`src/rtl/alu_arbiter.sv`:
```
// alu_arbiter: two-requester front end for a shared arithmetic_logic_system.
// Grants one requester, holds its operands steady for WAIT_CYC edges while the
// (registered) ALU settles, captures ALUout/AltB, then pulses that requester's done.
// Optional macro ALU_ARB_RR_EN: round-robin arbitration between simultaneous
// requests; without it requester 0 has fixed priority.
module alu_arbiter #(
    parameter int WAIT_CYC = 2
) (
    input  logic        clk,
    input  logic        rst_n,
    input  logic        req0,
    input  logic        req1,
    input  logic [15:0] a0,
    input  logic [15:0] b0,
    input  logic [15:0] imm0,
    input  logic [15:0] a1,
    input  logic [15:0] b1,
    input  logic [15:0] imm1,
    input  logic        src0,
    input  logic        src1,
    input  logic [2:0]  op0,
    input  logic [2:0]  op1,
    output logic        gnt0,
    output logic        gnt1,
    output logic        done0,
    output logic        done1,
    output logic [15:0] result,
    output logic        altb,
    output logic [15:0] alu_a,
    output logic [15:0] alu_b,
    output logic [15:0] alu_imm,
    output logic        alu_src,
    output logic [2:0]  alu_op,
    input  logic [15:0] alu_out,
    input  logic        alu_altb
);

    localparam logic [1:0] S_IDLE = 2'd0;
    localparam logic [1:0] S_EXEC = 2'd1;
    localparam logic [1:0] S_DONE = 2'd2;

    localparam logic [2:0] CNT_LOAD = 3'(WAIT_CYC - 1);

    logic [1:0]  r_state;
    logic [2:0]  r_cnt;
    logic [15:0] r_a, r_b, r_imm, r_result;
    logic        r_src, r_altb;
    logic [2:0]  r_op;
    logic        r_gnt0, r_gnt1, r_done0, r_done1;
    logic        r_id;       // requester owning the operation in flight
    logic        w_any_req;
    logic        w_win1;     // requester 1 wins this arbitration

    assign w_any_req = req0 | req1;

`ifdef ALU_ARB_RR_EN
    logic r_last;            // last granted requester; reset to 1 so 0 wins first

    // Round-robin pointer: only moves when a grant is actually issued
    always_ff @(posedge clk or negedge rst_n) begin
        if (!rst_n)
            r_last <= 1'b1;
        else if (r_state == S_IDLE && w_any_req)
            r_last <= w_win1;
    end

    assign w_win1 = req1 & (~req0 | ~r_last);
`else
    assign w_win1 = req1 & ~req0;
`endif

    // Arbitration FSM, operand capture, result capture and pulse generation
    always_ff @(posedge clk or negedge rst_n) begin
        if (!rst_n) begin
            r_state  <= S_IDLE;
            r_cnt    <= '0;
            r_a      <= '0;
            r_b      <= '0;
            r_imm    <= '0;
            r_src    <= 1'b0;
            r_op     <= '0;
            r_id     <= 1'b0;
            r_gnt0   <= 1'b0;
            r_gnt1   <= 1'b0;
            r_done0  <= 1'b0;
            r_done1  <= 1'b0;
            r_result <= '0;
            r_altb   <= 1'b0;
        end else begin
            // pulses default low; set only on the edge that starts them
            r_gnt0  <= 1'b0;
            r_gnt1  <= 1'b0;
            r_done0 <= 1'b0;
            r_done1 <= 1'b0;
            case (r_state)
                S_IDLE: begin
                    if (w_any_req) begin
                        r_id   <= w_win1;
                        r_gnt0 <= ~w_win1;
                        r_gnt1 <= w_win1;
                        r_a    <= w_win1 ? a1   : a0;
                        r_b    <= w_win1 ? b1   : b0;
                        r_imm  <= w_win1 ? imm1 : imm0;
                        r_src  <= w_win1 ? src1 : src0;
                        r_op   <= w_win1 ? op1  : op0;
                        r_cnt  <= CNT_LOAD;
                        r_state <= S_EXEC;
                    end
                end
                S_EXEC: begin
                    if (r_cnt == 3'd0) begin
                        r_result <= alu_out;
                        r_altb   <= alu_altb;
                        r_done0  <= ~r_id;
                        r_done1  <= r_id;
                        r_state  <= S_DONE;
                    end else begin
                        r_cnt <= r_cnt - 3'd1;
                    end
                end
                S_DONE: begin
                    r_state <= S_IDLE;
                end
                default: begin
                    r_state <= S_IDLE;
                end
            endcase
        end
    end

    assign gnt0    = r_gnt0;
    assign gnt1    = r_gnt1;
    assign done0   = r_done0;
    assign done1   = r_done1;
    assign result  = r_result;
    assign altb    = r_altb;
    assign alu_a   = r_a;
    assign alu_b   = r_b;
    assign alu_imm = r_imm;
    assign alu_src = r_src;
    assign alu_op  = r_op;

endmodule

```
`config.mk`:
```
export PLATFORM = asap7
export DESIGN_NAME = alu_arbiter
export DESIGN_NICKNAME = d
export VERILOG_FILES = /design/src/rtl/alu_arbiter.sv
export SDC_FILE = /design/constraint.sdc
export NUM_CORES = 1
export LEC_CHECK = 0
export ABC_AREA = 1
export BUFFER_PORTS_ARGS = -buffer_cell BUFx2_ASAP7_75t_R
export CORE_MARGIN = 1.2
export CORE_UTILIZATION = 50
export CORNER = TC
export DETAILED_ROUTE_END_ITERATION = 12
export GPL_TIMING_DRIVEN = 0
export PLACE_DENSITY_LB_ADDON = 0.08
export RECOVER_POWER = 25
export SYNTH_ARGS = -nofsm -noshare
export SYNTH_HDL_FRONTEND = slang
export SYNTH_SLANG_ARGS = --single-unit
```
`constraint.sdc`:
```
# times in ps, capacitances in fF
create_clock -name clk -period 370 [get_ports clk]
set_input_delay 55.5 -clock clk [delete_from_list [all_inputs] [get_ports clk]]
set_output_delay 55.5 -clock clk [all_outputs]
set_load 1 [all_outputs]
```
**Word-level counts from Yosys, hierarchy flattened**

Cells that the tools add are included.

- Input port bits: 125
- Output and inout bits: 73
- Word-level logic and storage cells: 50
- Register bits: 79

- Equal/unequal tests: 4
- Reductions and logical operators: 7
- $add $sub $neg: 1
- Bitwise logic cells: 5
- Multiplexer cells: 19

Operators by type and width:

| cell | count |
|---|---|
| $mux 16 | 3 |
| $mux 1 | 9 |
| $mux 3 | 3 |
| $ne 2x2->1 const B | 3 |
| $pmux 3 s2 | 1 |
| $reduce_and 2->1 | 3 |
| $mux 2 | 2 |
| $pmux 2 s2 | 1 |
| $logic_not 3->1 | 1 |
| $not 1->1 | 3 |
| $reduce_and 3->1 | 1 |
| $sub 3x1->3 const B | 1 |
| $eq 2x1->1 const B | 1 |
| $logic_not 2->1 | 1 |
| $reduce_bool 2->1 | 1 |
| $and 1x1->1 | 1 |
| $or 1x1->1 | 1 |

**Longest topological paths before layout**

Gate-level depths: netlist of run 1.

- Depth after elaboration: 5
- Depth in mapped cells: 7
- Depth with buffers taken out: 5

**Worst setup path before layout of run 1**

OpenSTA, ideal clock, no wires.

- Path type: register -> register
- Start: reg r_cnt[0]
- End: reg r_result[10], in the netlist result[10]
- Cell stages (with the launch flop): 7
- Buffers on the path: 2
- Arrival time: 208.1 ps
- Setup time: 21.5 ps
- Period minus slack after synthesis: 229.6 ps
- Setup slack: 140.4 ps
- Required time: 348.5 ps
- Path through: DFFASRHQNx1 -> NAND2x2 -> NOR2x1 -> BUFx3 -> BUFx3 -> AO21x1 -> NAND2x1

- Word-level cells in the longest chain between the ends: 2

Ends and longest elaborated chain:

| item | RTL line | source |
|---|---|---|
| from (decl) | 45 | `logic [2:0] r_cnt;` |
| from (signal assigned) | 118 | `r_cnt <= r_cnt - 3'd1;` |
| $logic_not 3->1 | 111 | `if (r_cnt == 3'd0) begin` |
| $reduce_and 2->1 (no line) | n/a |  |
| to (signal assigned) | 112 | `r_result <= alu_out;` |
| to (decl) | 46 | `logic [15:0] r_a, r_b, r_imm, r_result;` |

Every way passes these cells.
A chain may end at the register's enable or synchronous reset.

**Worst setup path in the final report of run 1**

- Start: reg r_cnt[0]
- End: reg r_result[14], in the netlist result[14]

Same word-level chain as after synthesis.

==> metrics, run 1 <==
max-cap violations=0; number of port buffers=196; worst clock skew=3.68 ps; commonest non-fill, non-tap cell in the layout=BUFx2; drt wl/cell=1.80 um; fin crit share=67.8%; Post-DP Area=86.0 um2; HPWL Detailed=1.27 mm; Num CTS Buffers=9; Clock Path Buffers=2; clock transition at the registers of the reported paths=24 ps; first-pass GRT wire length=2.46 mm; Leakage=57.4 nW; Die Width=13.8 um; Die ar.=191 um2; Finished Core Util=70.0%; Rows=41; IO Pins=198; synthesized instance count=479; post-synthesis sequential area ratio=46.0%; most frequent cells in the layout=218 x BUFx2, 81 x INVx1, 79 x DFFASRHQNx1, 79 x TIEHIx1, 70 x AO21x1; arrival time worst endpoint=297 ps; Post-DRT Antenna Nets=0; post-synthesis register bit count=79; RSZ-0062 raised after global routing=no; critical path type=register to register; Max Slew Vio Count=0; # clock sinks=79; 1st-pass router iterations=3; total chip power=1.41 mW; Pwr per Cell Area=16000 nW/um2; Cell Count, Final, Fillers Out=855; drc violations=0; vias in the first global route=5050; status=complete, no violations; Netlist cell types=20; H-tree depth=3; antenna cells=0; Fill cells=704; RD Place Congestion=0.548; postcts setup bufs=0; TNS Setup=0 ps; Netlist Area Pre-Place=65.1 um2; worst skew pair latency=63 ps; worst hold path type=primary input to async pin; Worst slew margin=54.7%; Syn Area/Cell=0.136 um2; Detailed Route WL=1.54 mm; P&R area growth vs syn=34.9%; CTS tree=built; f_max=3990 MHz; final setup margin=119 ps; Die Ht=13.8 um; worst hold slack=3.25 ps; pin count of the biggest net entering global routing=32; initial core utilization=51.9%; grt ovf=0; GRT Overall Usage=9.97%; Worst VDD drop=4.70 mV; placed insts=838; Worst Path Required=416 ps; worst-margin pin slew=145 ps; DR vias=5144; min Tclk post-route=251 ps; worst-path maximum fanout=10; yosys warns=1; layout cell share with drive strength beyond 1=33.1%; layout net count=893; setup violators final=0; CP Capture Type=register; core area=126 um2; crit path launch type=register; DR vias/cell=6.02; pre-CTS setup slack=123 ps; Final Hold Fails=0; design area=87.8 um2; CTS root buffer=BUFx4; drt initial violations=69
## layout make-up
class / instances / area (um2) / area share [%]
Tap cell: 82 / 2.39 / 2.72
Multi-Input combinational cell: 284 / 28.4 / 32.4
Timing Repair Buffer: 200 / 14.8 / 16.8
Clock buffer: 16 / 2.16 / 2.46
Buffer: 33 / 3.09 / 3.52
Inverter: 82 / 3.60 / 4.10
Tie cell: 79 / 3.46 / 3.93
Sequential cell: 79 / 29.9 / 34.1
## routing by layer
| layer | GRT usage (%) | up-vias | routed length (um) |
|---|---|---|---|
| M7 | 0 | - | 0 |
| M6 | 0 | 0 | 0 |
| M2 | 22.0 | 2645 | 547 |
| M4 | 5.13 | 115 | 205 |
| M5 | 5.23 | 0 | 114 |
| M3 | 17.4 | 377 | 676 |
| M1 | - | 2007 | - |
## path summary, 6_finish.rpt
kind | from | end | slack [ps] | cells past startpoint
setup / recovery | r_cnt[0] | result[14] | 119 | 6
hold / removal | rst_n | result[15] | 3 | 2
setup reg to reg | r_cnt[0] | result[14] | 119 | 6
hold reg to reg | r_id | done0 | 64 | 1
max in group asynchronous | rst_n | alu_imm[5] | 239 | 4
min in group clk | alu_out[7] | result[7] | 8 | 3
## logic make-up (layout without fill, tap and decap cells)
family	count (synthesis)	in the layout	share of synthesized area, %
compound gates	180	180	29.2
buf+inv	115	331	10.3
flops	79	79	46.0
other cells	1	79	0.0672
simple gates	104	104	14.4
## report_power, final
part           internal, mW  switching [mW]  total, mW
clock                 0.109          0.0843      0.194
combinational         0.309           0.429      0.738
sequential            0.429          0.0472      0.476
## synthesized netlist by cell type
master / n / area (um2)
TIEHIx1: 1 / 0.0437
AOI211x1: 1 / 0.175
BUFx3: 9 / 0.787
AND2x2: 1 / 0.0875
BUFx2: 18 / 1.31
NOR2x1: 58 / 5.07
OR2x2: 1 / 0.0875
OAI21x1: 54 / 6.30
AO21x1: 70 / 6.12
BUFx6f: 5 / 0.729
AOI21x1: 55 / 6.42
NAND2x2: 2 / 0.292
AND3x1: 2 / 0.175
BUFx12f: 1 / 0.262
NOR2x2: 2 / 0.292
NAND3x1: 1 / 0.160
DFFASRHQNx1: 79 / 29.9
INVx2: 1 / 0.0583
NAND2x1: 37 / 3.24
INVx1: 81 / 3.54
## critical path: stages (launching register included)
cell and delay [ps]:
DFFASRHQNx1 82, NAND2x2 32, NOR2x1 17, BUFx3 28
BUFx3 29, AO21x1 27, NAND2x1 14
## flip-flops by register name, summed over array words and instances (netlist names)
signal / count
altb: 1
alu_a: 16
alu_b: 16
alu_imm: 16
alu_op: 3
alu_src: 1
done0: 1
done1: 1
gnt0: 1
gnt1: 1
r_cnt: 3
r_id: 1
r_state: 2
result: 16
## repair_timing
action / in CTS / in global routing
hold buffers: 1 / 0
hold endpoints to repair: 11 / 0
resized for setup: 0 / 0
No activity file was read; power rests on OpenSTA's default activity.
==> inputs of run 2 (changes only) <==
Settings changed: CORE_UTILIZATION 50 to 46.
Clock period 370 ps to 205 ps, I/O delays scaled along.
==> run 2 against run 1 <==
  * The flow now finishes with violations (setup timing)
  * Maximum frequency up 14%
  * Clock skew rose by 0.42 ps
  * Cell area rose by 19%
  * Sequential cell count did not move
  * Worst hold slack better by 6.4 ps
  * Critical path type unchanged
  * Largest power group unchanged
==> metrics, run 2 (synthesis results as in run 1) <==
min Tclk post-route=221 ps; worst clock skew=4.10 ps; number of port buffers=196; TNS Setup=-898 ps; H-tree depth=3; pre-CTS setup slack=-38.0 ps; Rows=43; slowest CP cell=DFFASRHQNx1; Post-DRT Antenna Nets=0; design area=104 um2; most frequent cells in the layout=367 x BUFx2, 79 x DFFASRHQNx1, 79 x TIEHIx1; IO Pins=198; placed insts=841; P&R area growth vs syn=60.3%; core area=137 um2; max-cap violations=0; worst setup path start=r_state[0]; crit path launch type=register; RD Place Congestion=0.547; CP max stage delay=78 ps; fin crit share=108%; Cell Count, Final, Fillers Out=1032; Multi-input gate area=29.6 um2; initial core utilization=47.4%; Sw Ratio=39.6%; layout cell share with drive strength beyond 1=48.4%; commonest non-fill, non-tap cell in the layout=BUFx2; worst-path maximum fanout=10; WP buf/inv=2; antenna cells=0; Worst path top cell family by delay=flip-flops; Gate power share=58.8%; worst skew pair latency=65 ps; # clock sinks=79; grt ovf=0; Die Ht=14.3 um; Clk pwr share=11.3%; Worst R2R Path Depth=6; clock transition at the registers of the reported paths=27 ps; reg-to-reg critical path startpoint=r_state[0]; GRT Overall Usage=11.0%; Num CTS Buffers=9; arrival time worst endpoint=267 ps; Leakage=76.7 nW; Pwr per Cell Area=27600 nW/um2; Finished Core Util=76.0%; failing checks=setup timing; P_sw=1.14 mW; reg2reg setup slack=-16 ps; Detailed Route WL=1.83 mm; drt wl/cell=1.77 um; vias in the first global route=6078; Die ar.=204 um2; pin count of the biggest net entering global routing=38; Post-DP Area=86.3 um2; first-pass GRT wire length=2.94 mm; worst path cell trace=NAND2x2 > NOR2x2 > BUFx6f > BUFx12f > NOR2x1 > AOI21x1; drc violations=0; CP Capture Type=register; Worst R2R End=alu_b[10]; setup violators final=74; layout net count=1066; RSZ-0062 raised after global routing=yes; HPWL Detailed=1.28 mm; final setup margin=-15.9 ps; status=finished with violations; worst-margin pin slew=176 ps; f_max=4530 MHz; Int Pwr=1.74 mW; critical path type=register to register; Max Slew Vio Count=0; 1st-pass router iterations=3; Reg power frac=29.9%; Final Hold Fails=0; DR vias/cell=5.93; drt initial violations=99; Worst VDD drop=9.85 mV; Fill cells=668; CTS root buffer=BUFx4; Clock Path Buffers=2; Worst slew margin=45.0%; Worst Path Required=251 ps; worst hold path type=primary input to async pin; CTS tree=built; Die Width=14.3 um; Reg area=29.9 um2; DR vias=6120
[run 2: final cells by class]
class,count,share of cell area [%]
flip-flops and latches,79,28.7
multi-input cells,284,28.4
repair buffers,373,27.6
plain buffers,33,4.15
inverters,82,3.56
tie cells,79,3.31
well taps,86,2.40
clock buffers,13,1.61
clock inverters,3,0.251
[run 2: repair_timing]
| item | CTS | global route |
|---|---|---|
| hold buffers | 150 | 3 |
| resized for setup | 42 | 20 |
| setup endpoints to repair | 77 | 80 |
| endpoints found under the hold margin | 96 | 3 |
| setup buffers | 17 | 2 |
| pin swaps | 16 | 5 |
| cloned | 3 | 0 |
[run 2: per-layer routing]
layer / track usage [%] / routed length (um) / vias to the layer above
M6: 0 / 0 / 0
M1: - / - / 2353
M7: 0 / 0 / -
M3: 21.4 / 857 / 458
M4: 4.84 / 218 / 115
M2: 22.9 / 634 / 3192
M5: 5.15 / 116 / 2
[run 2: metrics by stage]
| step | hold WS, ps | power [mW] |
|---|---|---|
| after global routing | 7.71 | 3.00 |
| after global placement | 55.1 | 2.21 |
| final | 9.61 | 2.88 |
| after CTS | 0.279 | 2.84 |
| after floorplan | 9.59 | 1.83 |
| after detailed placement | 31.7 | 2.23 |
[run 2: worst max path at each step]
stage             endpoint  slack, ps  depth (start not counted)
2_1_floorplan   result[10]        -16                          6
6_report         alu_b[10]        -16                          6
3_3_place_gp   alu_imm[15]        -34                          5
5_1_grt          alu_op[2]        -21                          6
4_1_cts          alu_b[10]        -11                          6
3_5_place_dp   alu_imm[15]        -38                          5
[run 2: power by group through the flow]
stage | Sequential [mW] | Clock (mW) | Combinational (mW)
finish | 0.863 | 0.324 | 1.69
global route | 0.875 | 0.342 | 1.78
CTS | 0.859 | 0.325 | 1.65
detailed placement | 0.876 | 0 | 1.36
global placement | 0.873 | 0 | 1.34
floorplan | 0.865 | 0 | 0.967
[run 2: worst min-delay path, stage by stage]
cell   delay [ps]
BUFx2          13
BUFx2          16
BUFx2          17
BUFx2          32
